## config.mk

```make
export PLATFORM = ihp-sg13g2
export DESIGN_NAME = ha_array_reduce_pipe_8x8
export DESIGN_NICKNAME = d
export VERILOG_FILES = /design/src/rtl/ha_array_reduce_pipe_8x8.sv
export SDC_FILE = /design/constraint.sdc
export NUM_CORES = 1
export LEC_CHECK = 0
export ABC_AREA = 1
export BUFFER_PORTS_ARGS = -buffer_cell sg13g2_buf_2
export CAP_MARGIN = 10
export CORE_ASPECT_RATIO = 0.7
export CORE_MARGIN = 22
export CORE_UTILIZATION = 51
export DETAILED_ROUTE_END_ITERATION = 6
export PLACE_DENSITY = 0.87
export SYNTH_ARGS = -nofsm -noshare
export SYNTH_HDL_FRONTEND = slang
export SYNTH_SLANG_ARGS = --single-unit
export TNS_END_PERCENT = 1
```

## constraint.sdc

```tcl
create_clock -name clk -period 1.9 [get_ports clk]
set_input_delay 0.095 -clock clk [delete_from_list [all_inputs] [get_ports clk]]
set_output_delay 0.095 -clock clk [all_outputs]
set_load 0.005 [all_outputs]
```

## src/rtl/ha_array_reduce_pipe_8x8.sv

```systemverilog
// Reduces four weighted ha_array groups to a saturated 16-bit product through a
// 2-stage valid/ready pipeline, with a saturating accumulator and product counter.
module ha_array_reduce_pipe_8x8 #(
  parameter int unsigned ACC_W = 24,
  parameter int unsigned CNT_W = 8
) (
  input  logic             clk,
  input  logic             rst,
  input  logic             in_valid,
  output logic             in_ready,
  input  logic [6:0]       ha_array_0_b,
  input  logic [8:0]       ha_array_0_t,
  input  logic [6:0]       ha_array_1_b,
  input  logic [8:0]       ha_array_1_t,
  input  logic [6:0]       ha_array_2_b,
  input  logic [8:0]       ha_array_2_t,
  input  logic [6:0]       ha_array_3_b,
  input  logic [8:0]       ha_array_3_t,
  input  logic             acc_clr,
  output logic             out_valid,
  input  logic             out_ready,
  output logic [15:0]      prod,
  output logic             ovf,
  output logic [ACC_W-1:0] acc,
  output logic             acc_ovf,
  output logic [CNT_W-1:0] cnt
);

  function automatic logic [9:0] grp(input logic [6:0] b, input logic [8:0] t);
    return {1'b0, t} + {1'b0, b, 2'b0};
  endfunction

  logic        s1_v, s2_v, s1_en, s2_en, hs;
  logic [12:0] s1_lo, lo_next;
  logic [16:0] s1_hi, hi_next, sum;
  logic [9:0]  g0, g1, g2, g3;

  assign g0 = grp(ha_array_0_b, ha_array_0_t);
  assign g1 = grp(ha_array_1_b, ha_array_1_t);
  assign g2 = grp(ha_array_2_b, ha_array_2_t);
  assign g3 = grp(ha_array_3_b, ha_array_3_t);

  assign lo_next = {3'b0, g0} + {1'b0, g1, 2'b0};
  assign hi_next = {3'b0, g2, 4'b0} + {1'b0, g3, 6'b0};
  assign sum     = {4'b0, s1_lo} + s1_hi;

  assign s2_en     = !s2_v || out_ready;
  assign s1_en     = !s1_v || s2_en;
  assign in_ready  = s1_en;
  assign out_valid = s2_v;
  assign hs        = s2_v && out_ready;

  always_ff @(posedge clk or posedge rst) begin
    if (rst) begin
      s1_v  <= 1'b0;
      s1_lo <= '0;
      s1_hi <= '0;
      s2_v  <= 1'b0;
      prod  <= '0;
      ovf   <= 1'b0;
    end else begin
      if (s1_en) begin
        s1_v <= in_valid;
        if (in_valid) begin
          s1_lo <= lo_next;
          s1_hi <= hi_next;
        end
      end
      if (s2_en) begin
        s2_v <= s1_v;
        if (s1_v) begin
          prod <= sum[16] ? 16'hFFFF : sum[15:0];
          ovf  <= sum[16];
        end
      end
    end
  end

  // Clear is applied to the base value first, so clear+handshake yields acc=prod, cnt=1.
  logic [ACC_W-1:0] acc_base, acc_next;
  logic [ACC_W:0]   acc_sum;
  logic [CNT_W-1:0] cnt_base, cnt_next;
  logic             acc_ovf_next;

  always_comb begin
    acc_base     = acc_clr ? '0 : acc;
    cnt_base     = acc_clr ? '0 : cnt;
    acc_ovf_next = acc_clr ? 1'b0 : acc_ovf;
    acc_sum      = {1'b0, acc_base} + {{(ACC_W + 1 - 16){1'b0}}, prod};
    acc_next     = acc_base;
    cnt_next     = cnt_base;
    if (hs) begin
      if (acc_sum[ACC_W]) begin
        acc_next     = '1;
        acc_ovf_next = 1'b1;
      end else begin
        acc_next = acc_sum[ACC_W-1:0];
      end
      if (cnt_base != '1) cnt_next = cnt_base + 1'b1;
    end
  end

  always_ff @(posedge clk or posedge rst) begin
    if (rst) begin
      acc     <= '0;
      acc_ovf <= 1'b0;
      cnt     <= '0;
    end else begin
      acc     <= acc_next;
      acc_ovf <= acc_ovf_next;
      cnt     <= cnt_next;
    end
  end

endmodule

```

## ihp-sg13g2_excerpts/config.mk

```make
# From ihp-sg13g2/config.mk (excerpt)
# A value set with ?= is a default, which the design's own settings replace.
export DONT_USE_CELLS += \
sg13g2_lgcp_1 \
sg13g2_sighold \
sg13g2_slgcp_1 \
sg13g2_dfrbp_2
export MIN_ROUTING_LAYER    ?= Metal2
export MAX_ROUTING_LAYER    ?= Metal5
```

## ihp-sg13g2_excerpts/tech.lef

```lef
# From ihp-sg13g2/lef/sg13g2_tech.lef (excerpt)
LAYER Metal2
  TYPE ROUTING ;
  DIRECTION VERTICAL ;
  PITCH 0.48 ;
  WIDTH 0.20 ;
END Metal2
LAYER Metal3
  TYPE ROUTING ;
  DIRECTION HORIZONTAL ;
  PITCH 0.42 ;
  WIDTH 0.20 ;
END Metal3
LAYER Metal4
  TYPE ROUTING ;
  DIRECTION VERTICAL ;
  PITCH 0.48 ;
  WIDTH 0.20 ;
END Metal4
LAYER Metal5
  TYPE ROUTING ;
  DIRECTION HORIZONTAL ;
  PITCH 0.42 ;
  WIDTH 0.20 ;
END Metal5
# From ihp-sg13g2/lef/sg13g2_stdcell.lef (excerpt)
SITE CoreSite
  CLASS CORE ;
  SIZE 0.48 BY 3.78 ;
END CoreSite
```

## ihp-sg13g2_excerpts/setRC.tcl

```tcl
# From ihp-sg13g2/setRC.tcl (excerpt)
# kohm/um and pF/um, for estimates until the routed wires are extracted.
set_layer_rc -layer Metal2 -resistance 2.53519E-03 -capacitance 1.69121E-04
set_layer_rc -layer Metal3 -resistance 1.54329E-03 -capacitance 1.82832E-04
set_layer_rc -layer Metal4 -resistance 6.31424E-04 -capacitance 1.66454E-04
set_layer_rc -layer Metal5 -resistance 6.84051E-04 -capacitance 8.57431E-05
set_wire_rc -signal -resistance 2.07259E-03 -capacitance 1.73072E-04
set_wire_rc -clock -resistance 2.48603E-03 -capacitance 1.44812E-04
```

## ihp-sg13g2_excerpts/cells.lib

```liberty
/* An excerpt, not the whole library; the values are those that the flow read. Cells: for some kinds
   of gate, the type with the most instances after synthesis of run 1. Some cells of the worst setup
   path after synthesis of run 1 are included. Delay tables are given for some arcs of that path,
   cut to the rows and columns near its slews and loads. Where several tables fit an arc's edges,
   the slowest sets its delay; tables that set no delay on this path are left out. Everything else
   is left out. */
/* ihp-sg13g2/lib/sg13g2_stdcell_typ_1p20V_25C.lib */
library (sg13g2_stdcell_typ_1p20V_25C) {
  delay_model : table_lookup;
  capacitive_load_unit (1,pf);
  leakage_power_unit : "1pW";
  time_unit : "1ns";
  voltage_unit : "1V";
  nom_temperature : 25;
  nom_voltage : 1.2;
  operating_conditions (sg13g2_stdcell_typ_1p20V_25C) {
    process : 1;
    temperature : 25;
    voltage : 1.2;
  }
  lu_table_template (TIMING_DELAY_7x7ds1) {
    variable_1 : input_net_transition;
    variable_2 : total_output_net_capacitance;
  }
  cell (sg13g2_a21oi_2) {
    area : 14.5152;
    pin (Y) {
      direction : "output";
      function : "!((A1*A2)+B1)";
      timing () {
        related_pin : "B1";
        timing_sense : negative_unate;
        timing_type : combinational;
        when : "(A1 * !A2)";
        cell_fall (TIMING_DELAY_7x7ds1) {
          index_1 ("0.0186, 0.0966");
          index_2 ("0.001, 0.0468");
          values ( \
            "0.0200406, 0.0739098", \
            "0.0394624, 0.119988" \
          );
        }
      }
    }
    pin (A1) {
      direction : "input";
      capacitance : 0.00581304;
    }
    pin (A2) {
      direction : "input";
      capacitance : 0.00608028;
    }
    pin (B1) {
      direction : "input";
      capacitance : 0.00564011;
    }
  }
  cell (sg13g2_dfrbpq_1) {
    area : 48.9888;
    cell_leakage_power : 510.516;
    pin (Q) {
      direction : "output";
      function : "IQ";
    }
    pin (CLK) {
      direction : "input";
      capacitance : 0.00276968;
    }
    pin (D) {
      direction : "input";
      capacitance : 0.00141962;
    }
    pin (RESET_B) {
      direction : "input";
      capacitance : 0.00508666;
    }
    ff (IQ,IQN) {
      clear : "RESET_B'";
      clocked_on : "CLK";
      next_state : "D";
    }
  }
  cell (sg13g2_inv_1) {
    area : 5.4432;
    cell_leakage_power : 63.0032;
    pin (Y) {
      direction : "output";
      function : "!(A)";
      timing () {
        related_pin : "A";
        timing_sense : negative_unate;
        timing_type : combinational;
        cell_fall (TIMING_DELAY_7x7ds1) {
          index_1 ("0.0966, 0.174");
          index_2 ("0.001, 0.0234, 0.039");
          values ( \
            "0.0396842, 0.11785, 0.155482", \
            "0.0504068, 0.151895, 0.196172" \
          );
        }
      }
    }
    pin (A) {
      direction : "input";
      capacitance : 0.00286745;
    }
  }
  cell (sg13g2_nand2_1) {
    area : 7.2576;
    cell_leakage_power : 81.2456;
    pin (Y) {
      direction : "output";
      function : "!(A*B)";
      timing () {
        related_pin : "A";
        timing_sense : negative_unate;
        timing_type : combinational;
        cell_fall (TIMING_DELAY_7x7ds1) {
          index_1 ("0.0966, 0.174");
          index_2 ("0.001, 0.0234, 0.039");
          values ( \
            "0.0529312, 0.165599, 0.230177", \
            "0.0657727, 0.201198, 0.27019" \
          );
        }
      }
    }
    pin (A) {
      direction : "input";
      capacitance : 0.00288593;
    }
    pin (B) {
      direction : "input";
      capacitance : 0.00297812;
    }
  }
  cell (sg13g2_nor2_2) {
    area : 10.8864;
    pin (Y) {
      direction : "output";
      function : "!(A+B)";
      timing () {
        related_pin : "B";
        timing_sense : negative_unate;
        timing_type : combinational;
        cell_rise (TIMING_DELAY_7x7ds1) {
          index_1 ("0.0186, 0.0966, 0.174");
          index_2 ("0.001, 0.0234, 0.039");
          values ( \
            "0.0310609, 0.0993172, 0.144975", \
            "0.0515849, 0.133242, 0.179925", \
            "0.062146, 0.161613, 0.212425" \
          );
        }
      }
    }
    pin (A) {
      direction : "input";
      capacitance : 0.00580332;
    }
    pin (B) {
      direction : "input";
      capacitance : 0.00560432;
    }
  }
}
```

# Cells and area after synthesis of run 1, for the excerpt's cell types

Instances and area:

| cell                          | number | area of all instances (µm²) |
|---|---|---|
| nand2_1                       | 131    | 950.7 |
| dfrbpq_1                      | 78     | 3821.1 |
| inv_1                         | 72     | 391.9 |
| a21oi_2                       | 4      | 58.1 |
| nor2_2                        | 1      | 10.9 |
| types not in the excerpt (27) | 411    | 4467.7 |
| all cells                     | 697    | 9700.5 |

# Cell delays on the worst setup path before layout of run 1

No wires, ideal clock.

Path kind: reg-to-reg
Clock arrival at the launching flip-flop: 0.0000 ns

Arc by arc:

| cell     | timing arc | edges        | input slew (ns) | load (pF) | arc delay (ns) | output arrival (ns) |
|---|---|---|---|---|---|---|
| dfrbpq_1 | CLK -> Q   | rise -> rise | 0.0000          | 0.0118    | 0.1786         | 0.1786 |
| xor2_1   | A -> X     | rise -> rise | 0.0584          | 0.0081    | 0.1332         | 0.3118 |
| inv_1    | A -> Y     | rise -> fall | 0.0969          | 0.0032    | 0.0472         | 0.3590 |
| o21ai_1  | A2 -> Y    | fall -> rise | 0.0313          | 0.0080    | 0.1132         | 0.4722 |
| nand2_1  | A -> Y     | rise -> fall | 0.1176          | 0.0031    | 0.0677         | 0.5399 |
| o21ai_1  | B1 -> Y    | fall -> rise | 0.0484          | 0.0108    | 0.0725         | 0.6124 |
| nand2_2  | A -> Y     | rise -> fall | 0.1422          | 0.0055    | 0.0689         | 0.6813 |
| nand2_2  | A -> Y     | fall -> rise | 0.0500          | 0.0076    | 0.0390         | 0.7203 |
| and2_1   | A -> X     | rise -> rise | 0.0348          | 0.0058    | 0.0877         | 0.8080 |
| a21oi_2  | B1 -> Y    | rise -> fall | 0.0388          | 0.0106    | 0.0378         | 0.8457 |
| nand2_2  | A -> Y     | fall -> rise | 0.0579          | 0.0057    | 0.0378         | 0.8835 |
| nand2_2  | A -> Y     | rise -> fall | 0.0335          | 0.0109    | 0.0544         | 0.9380 |
| a21oi_2  | A1 -> Y    | fall -> rise | 0.0469          | 0.0110    | 0.0819         | 1.0199 |
| nand3_1  | A -> Y     | rise -> fall | 0.0745          | 0.0055    | 0.0914         | 1.1113 |
| nand2b_2 | B -> Y     | fall -> rise | 0.0783          | 0.0108    | 0.0525         | 1.1638 |
| nand2_2  | A -> Y     | rise -> fall | 0.0429          | 0.0105    | 0.0566         | 1.2203 |
| nor2_2   | B -> Y     | fall -> rise | 0.0479          | 0.0088    | 0.0644         | 1.2847 |
| nand3_1  | A -> Y     | rise -> fall | 0.0589          | 0.0089    | 0.1070         | 1.3916 |
| a21oi_2  | A2 -> Y    | fall -> rise | 0.1013          | 0.0272    | 0.1602         | 1.5518 |
| buf_8    | A -> X     | rise -> rise | 0.1437          | 0.0307    | 0.1206         | 1.6724 |
| a22oi_1  | B2 -> Y    | rise -> fall | 0.0343          | 0.0014    | 0.0416         | 1.7140 |

Arrival: 1.7140 ns
Required time: 1.7718 ns
Slack: 0.0578 ns

==> impl_metrics.env, run 1 <==
export IMPL_h_tree_depth=4
export IMPL_slew_violations=0
export IMPL_io_buffers=120
export IMPL_grt_pass1_vias=5382
export IMPL_slowest_stage="dfrbpq_1"
export IMPL_grt_pass1_wl_um=33400
export IMPL_synth_top_cell_by_area="dfrbpq_1"
export IMPL_powerDensity_nw_per_um2=619
export IMPL_gr_usage_all_layers=0.0845
export IMPL_cp_start_kind="register"
export IMPL_rows=30
export IMPL_path_delay_family="simple AND/OR/NAND/NOR gates"
export IMPL_maxUsedRoutingLayer="Metal5"
export IMPL_synthesis_nets=766
export IMPL_multiInputGateArea_um2=5300
export IMPL_syn_area_per_cell_um2=13.9
export IMPL_setup_violations=17
export IMPL_area_delta_synth_final_pct=27.7
export IMPL_drc=0
export IMPL_skew_ps=6.54
export IMPL_route_metal3_wl_um=9150
export IMPL_die_width_um=209
export IMPL_num_vias=5279
export IMPL_fin_total_pwr_w=0.00767
export IMPL_post_dp_hpwl_um=16000
export IMPL_synth_comb_area_leader="simple AND/OR/NAND/NOR gates"
export IMPL_post_route_min_period_ps=2020
export IMPL_synthXorXnorAreaFrac=0.169
export IMPL_routabilityCongestion=0.546
export IMPL_violations="fanout limit, setup timing"
export IMPL_grt_max_degree=17
export IMPL_grt_setup_unrepaired="yes"
export IMPL_synth_ff_latch_count=78
export IMPL_synthMuxAreaShare=0.00374
export IMPL_leakage_nw=493
export IMPL_antenna_found_initial=0
export IMPL_nFillCells=882
export IMPL_initial_utilization=0.520
export IMPL_min_period_over_period=1.06
export IMPL_place_inst=864
export IMPL_routed_via_density=5.62
export IMPL_wirelength_um=21400
export IMPL_dieHeight_um=159
export IMPL_wl_per_cell_um=22.7
export IMPL_clock_sinks=78
export IMPL_endpoint_kind="register"
export IMPL_final_common_cell="buf_2"
export IMPL_synth_compound_area_frac=0.125
export IMPL_metal2Wirelength_um=11300
export IMPL_path_clk_slew_ps=30
export IMPL_ios=121
export IMPL_required_ps=2060
export IMPL_cp_cell_sequence="xor2_1, inv_1, o21ai_1, nand2_1, o21ai_1, nand2_2, nand2_2, and2_1, a21oi_2, nand2_2, nand2_2, a21oi_2, nand3_1, nand2b_2, nand2_2, nor2_2, nand3_1, a21oi_2, buf_2, a22oi_1"
export IMPL_overflow=0
export IMPL_fin_ws_ps=-115
export IMPL_crit_path_frequent_cell="nand2_2"
export IMPL_hold_viol=0
export IMPL_cap_violations=0
export IMPL_layoutNonFillerInstCount=940
export IMPL_drtIter0Drc=250
export IMPL_crit_type="reg2reg"
export IMPL_mostFrequentLayoutCells="buf_2, nand2_1, buf_1, inv_1, dfrbpq_1"
export IMPL_nNetsFinal=1009
export IMPL_cp_data_arrival_time_ps=2180
export IMPL_worst_pin_slew_ps=321
export IMPL_synth_top_cell_area_share=0.394
export IMPL_drv_fanout=1
export IMPL_path_buf_inv=2
export IMPL_post_route_util=0.663
export IMPL_synthSimpleGateAreaFrac=0.245
export IMPL_cts_root_buf="buf_8"
export IMPL_yosysSeqAreaShare=0.394
export IMPL_postSynthCellCount=697
export IMPL_synth_area_top_cells="dfrbpq_1, nand2_1, xnor2_1"
export IMPL_status="complete, but fails checks"
export IMPL_antenna_cells=0
export IMPL_peakVddDrop_mv=10.6
export IMPL_drt_first_pass_iters=4
export IMPL_tritoncts="built"
export IMPL_yosysWarnings=1
export IMPL_die_area_um2=33300
export IMPL_core_area_um2=18700
export IMPL_regArea_um2=3830
export IMPL_cts_max_path_buffers=2
export IMPL_synth_ff_type="dfrbpq_1"
export IMPL_max_freq_mhz=496
export IMPL_slew_headroom=0.872
export IMPL_ant_nets=0
export IMPL_num_tap_cells=0
export IMPL_cp_max_fo=4
export IMPL_numCtsBuffers=17
export IMPL_drive_gt1_frac=0.204
export IMPL_syn_area_um2=9700
export IMPL_hp_class="in2reg"
export IMPL_clkLatencyLatePin_ps=290
export IMPL_synth_cell_types=32
export IMPL_route_metal4_wl_um=909
export IMPL_max_stage_delay_ps=190
-- cells by family (layout without fill, tap and decap cells) --
logic type / Yosys count / count (layout)
buffers and inverters: 90 / 333
and+or+nand+nor: 295 / 295
xor gates and xnor gates: 113 / 113
DFF: 78 / 78
AOI/OAI and AO/OA: 119 / 119
muxes: 2 / 2
-- cell type report --
class / count / share of cell area
Sequential cell: 78 / 0.309
Clock buffer: 17 / 0.0605
Multi-Input combinational cell: 529 / 0.428
Timing Repair Buffer: 240 / 0.167
Clock inverter: 2 / 0.000879
Inverter: 74 / 0.0350
-- state kept, by name, indices dropped and copies added (netlist names) --
name	cells
s1_lo	13
out_valid	1
ovf	1
s1_hi	13
acc	24
s1_v	1
prod	16
acc_ovf	1
cnt	8
-- through the flow --
stage	setup slack, ps	area [um^2]	hold slack [ps]	setup TNS (ps)
after global placement	29.1	11100	264	0
after floorplan	57.8	9700	194	0
final	-115	12400	28.4	-1700
after global routing	-299	12400	31.0	-8000
after detailed placement	-83.1	11100	266	-733
after CTS	-16.9	12300	23.4	-77.9
-- synth_stat cells (all sizes together) (5+ instances only) --
cell type  number
and2           13
a21o           15
inv            74
a22oi          30
xnor2          62
nor2b          12
o21ai          24
buf            16
xor2           51
nor2           64
a21oi          50
nand3          25
dfrbpq         78
nand2b         18
nor3            5
nand2         151
-- power by group --
group	internal, W	switching (W)
combinational	0.00131	0.00154
sequential	0.00282	0.000208
clock	0.00126	0.000531
total	0.00539	0.00228
-- metal layers --
metal   track usage  up-vias
Metal1            -     2778
Metal2        0.208     2330
Metal3        0.136      164
Metal4      0.00304        7
Metal5            0        -
-- worst min-delay path, cell delays in order --
cell and delay, ps:
buf_2 60, nand2b_1 90, nand2_1 50
-- repair_timing --
action	4_1_cts	5_1_grt
hold buffers	5	0
setup buffers	53	8
pin swaps	6	11
hold endpoints to repair	5	0
gates resized for setup	1	19
setup endpoints to repair	13	42
-- path summary, 6_finish.rpt --
| path | start | endpoint | slack, ps | cells past startpoint |
|---|---|---|---|---|
| setup / recovery | s1_lo[5] | prod[13] | -120 | 20 |
| hold / removal | out_ready | out_valid | 30 | 3 |
| setup reg to reg | s1_lo[5] | prod[13] | -120 | 20 |
| hold reg to reg | s1_v | out_valid | 290 | 2 |
| max in group asynchronous | rst | s1_hi[7] | 1180 | 4 |
| min in group asynchronous | rst | cnt[7] | 200 | 2 |
Power figures use the tool's default switching activity.
==> run 2: changes to the inputs <==
- CORE_ASPECT_RATIO: 0.7 -> 1.75
- CORE_UTILIZATION: 51 -> 61
- PLACE_DENSITY: 0.87 -> 0.95
- clock period: 1.9 -> 2.58 ns (I/O delays scaled with it)
==> run 2 against run 1 <==
Net effect: first-iteration DRC count rose by 19%; via count fell by 7.0%; sequential share of layout area rose by 2.1 points; register-to-register slack improved by 450 ps; clock-buffer cell count did not move; die area fell by 12%; power fell by 32%; combinational power fell by 41%; the run ends with fanout limit unresolved; design area fell by 6.5%; wire length fell by 9.7%; utilization rose by 8.6 points; largest cell class unchanged; sequential cell count did not move.
==> impl_metrics.env, run 2 (synthesis results as in run 1) <==
export IMPL_crit_type="reg2reg"
export IMPL_final_common_cell="nand2_1"
export IMPL_dieHeight_um=211
export IMPL_routabilityCongestion=0.578
export IMPL_peakVddDrop_mv=11.0
export IMPL_drv_fanout=1
export IMPL_overflow=0
export IMPL_groute_layer_metal2_usage=0.263
export IMPL_path_clk_slew_ps=30
export IMPL_regArea_um2=3820
export IMPL_tritoncts="built"
export IMPL_grtUsagemetal3=0.120
export IMPL_max_freq_mhz=446
export IMPL_numCtsBuffers=17
export IMPL_drt_first_pass_iters=5
export IMPL_regMostFlops="acc"
export IMPL_grt_pass1_vias=4724
export IMPL_cts_max_path_buffers=2
export IMPL_die_area_um2=29400
export IMPL_r2r_end="prod[4]"
export IMPL_multiInputGateArea_um2=5270
export IMPL_die_width_um=139
export IMPL_slew_violations=0
export IMPL_nFillCells=635
export IMPL_routed_via_density=5.78
export IMPL_cp_cell_sequence="xor2_1, inv_1, o21ai_1, nand2_1, o21ai_1, nand2_2, nand2_2, and2_1, a21oi_2, nand2_2, nand2_2, a21oi_2, nand3_1, nand2b_2, nand2_2, nor2_2, nand3_1, a21oi_2, buf_1, a22oi_1"
export IMPL_violations="fanout limit"
export IMPL_leakage_nw=341
export IMPL_r2r_setup_slack_ps=340
export IMPL_rows=43
export IMPL_wirelength_um=19300
export IMPL_ios=121
export IMPL_finalSetupTns_ps=0
export IMPL_slowest_stage="buf_1"
export IMPL_min_period_over_period=0.869
export IMPL_gr_usage_all_layers=0.0920
export IMPL_mostFrequentLayoutCells="nand2_1, buf_2, dfrbpq_1, inv_1, nor2_1"
export IMPL_placed_cell_area_um2=10800
export IMPL_crit_path_frequent_cell="nand2_2"
export IMPL_r2r_start="s1_hi[5]"
export IMPL_fin_area_um2=11600
export IMPL_hold_ws_ps=5.20
export IMPL_hold_viol=0
export IMPL_crit_path_end="prod[4]"
export IMPL_initial_utilization=0.628
export IMPL_cap_violations=0
export IMPL_crit_start="s1_hi[5]"
export IMPL_post_dp_hpwl_um=16200
export IMPL_core_area_um2=15400
export IMPL_grt_pass1_wl_um=30400
export IMPL_grt_setup_unrepaired="no"
export IMPL_slew_headroom=0.894
export IMPL_cts_setup_buffers=0
export IMPL_hp_class="in2reg"
export IMPL_clock_sinks=78
export IMPL_area_delta_synth_final_pct=19.4
export IMPL_status="complete, but fails checks"
export IMPL_io_buffers=120
export IMPL_post_route_min_period_ps=2240
export IMPL_cp_data_arrival_time_ps=2400
export IMPL_cts_repair_resize_count=0
export IMPL_clkLatencyLatePin_ps=290
export IMPL_drtIter0Drc=298
export IMPL_rr_worst_depth=20
export IMPL_powerDensity_nw_per_um2=451
export IMPL_drc=0
export IMPL_antenna_found_initial=0
export IMPL_cp_start_kind="register"
export IMPL_endpoint_kind="register"
export IMPL_nNetsFinal=918
export IMPL_place_inst=830
export IMPL_num_vias=4911
export IMPL_required_ps=2740
export IMPL_grt_use_metal4=0.00253
export IMPL_setup_violations=0
export IMPL_cp_max_fo=8
export IMPL_antenna_cells=0
export IMPL_layoutNonFillerInstCount=849
export IMPL_cts_root_buf="buf_8"
export IMPL_ant_nets=0
export IMPL_h_tree_depth=4
export IMPL_grt_max_degree=17
export IMPL_worst_pin_slew_ps=267
export IMPL_num_tap_cells=0
export IMPL_largest_reg_flops=24
export IMPL_top_regs="acc x24, prod x16"
export IMPL_ctsHoldBuffers=0
export IMPL_skew_ps=7.78
export IMPL_max_stage_delay_ps=210
export IMPL_drive_gt1_frac=0.196
export IMPL_top_usage_layer="Metal2"
export IMPL_wl_per_cell_um=22.7
==> run 2: worst min-delay path by stage <==
stage	endpoint	slack, ps	depth (start not counted)	startpoint
2_1_floorplan	s1_lo[0]	230	2	ha_array_0_t[0]
3_3_place_gp	prod[2]	280	2	s1_lo[2]
3_5_place_dp	acc_ovf	290	2	acc_ovf
4_1_cts	s1_lo[1]	5	3	ha_array_0_t[1]
5_1_grt	s1_hi[4]	10	2	ha_array_2_t[0]
6_report	s1_lo[1]	5	3	ha_array_0_t[1]
==> run 2: layout make-up <==
class / instances / share of cell area
clock buffers: 17 / 0.0647
clock inverters: 2 / 0.000940
inverters: 74 / 0.0374
multi-input cells: 529 / 0.455
flip-flops and latches: 78 / 0.330
repair buffers: 149 / 0.112
==> run 2: per-stage QoR <==
stage,worst slack (ps),total power [W],util
3_3_place_gp,452,0.00381,0.700
3_5_place_dp,241,0.00391,0.700
5_1_grt,95.4,0.00551,0.750
6_report,337,0.00522,0.750
4_1_cts,310,0.00524,0.750
2_1_floorplan,738,0.00343,-
==> run 2: metal layers <==
layer / up-vias / wire length, um / part of all wire
Metal3: 169 / 7180 / 0.37
Metal2: 2140 / 11200 / 0.58
Metal4: 3 / 938 / 0.049
Metal5: - / 11 / 0.00057
Metal1: 2599 / - / -
==> run 2: where the power goes <==
group / switching, W / internal, W / total, W
clock: 0.000373 / 0.000928 / 0.00130
sequential: 0.000155 / 0.00207 / 0.00223
combinational: 0.000936 / 0.000754 / 0.00169
==> run 2: worst max-delay path: cells and delay by family, from the launching register on <==
| family | cells | cell delay [ps] |
|---|---|---|
| compound gates | 6 | 640 |
| xor+xnor | 1 | 150 |
| buf+inv | 2 | 260 |
| flops | 1 | 200 |
| simple gates | 11 | 850 |
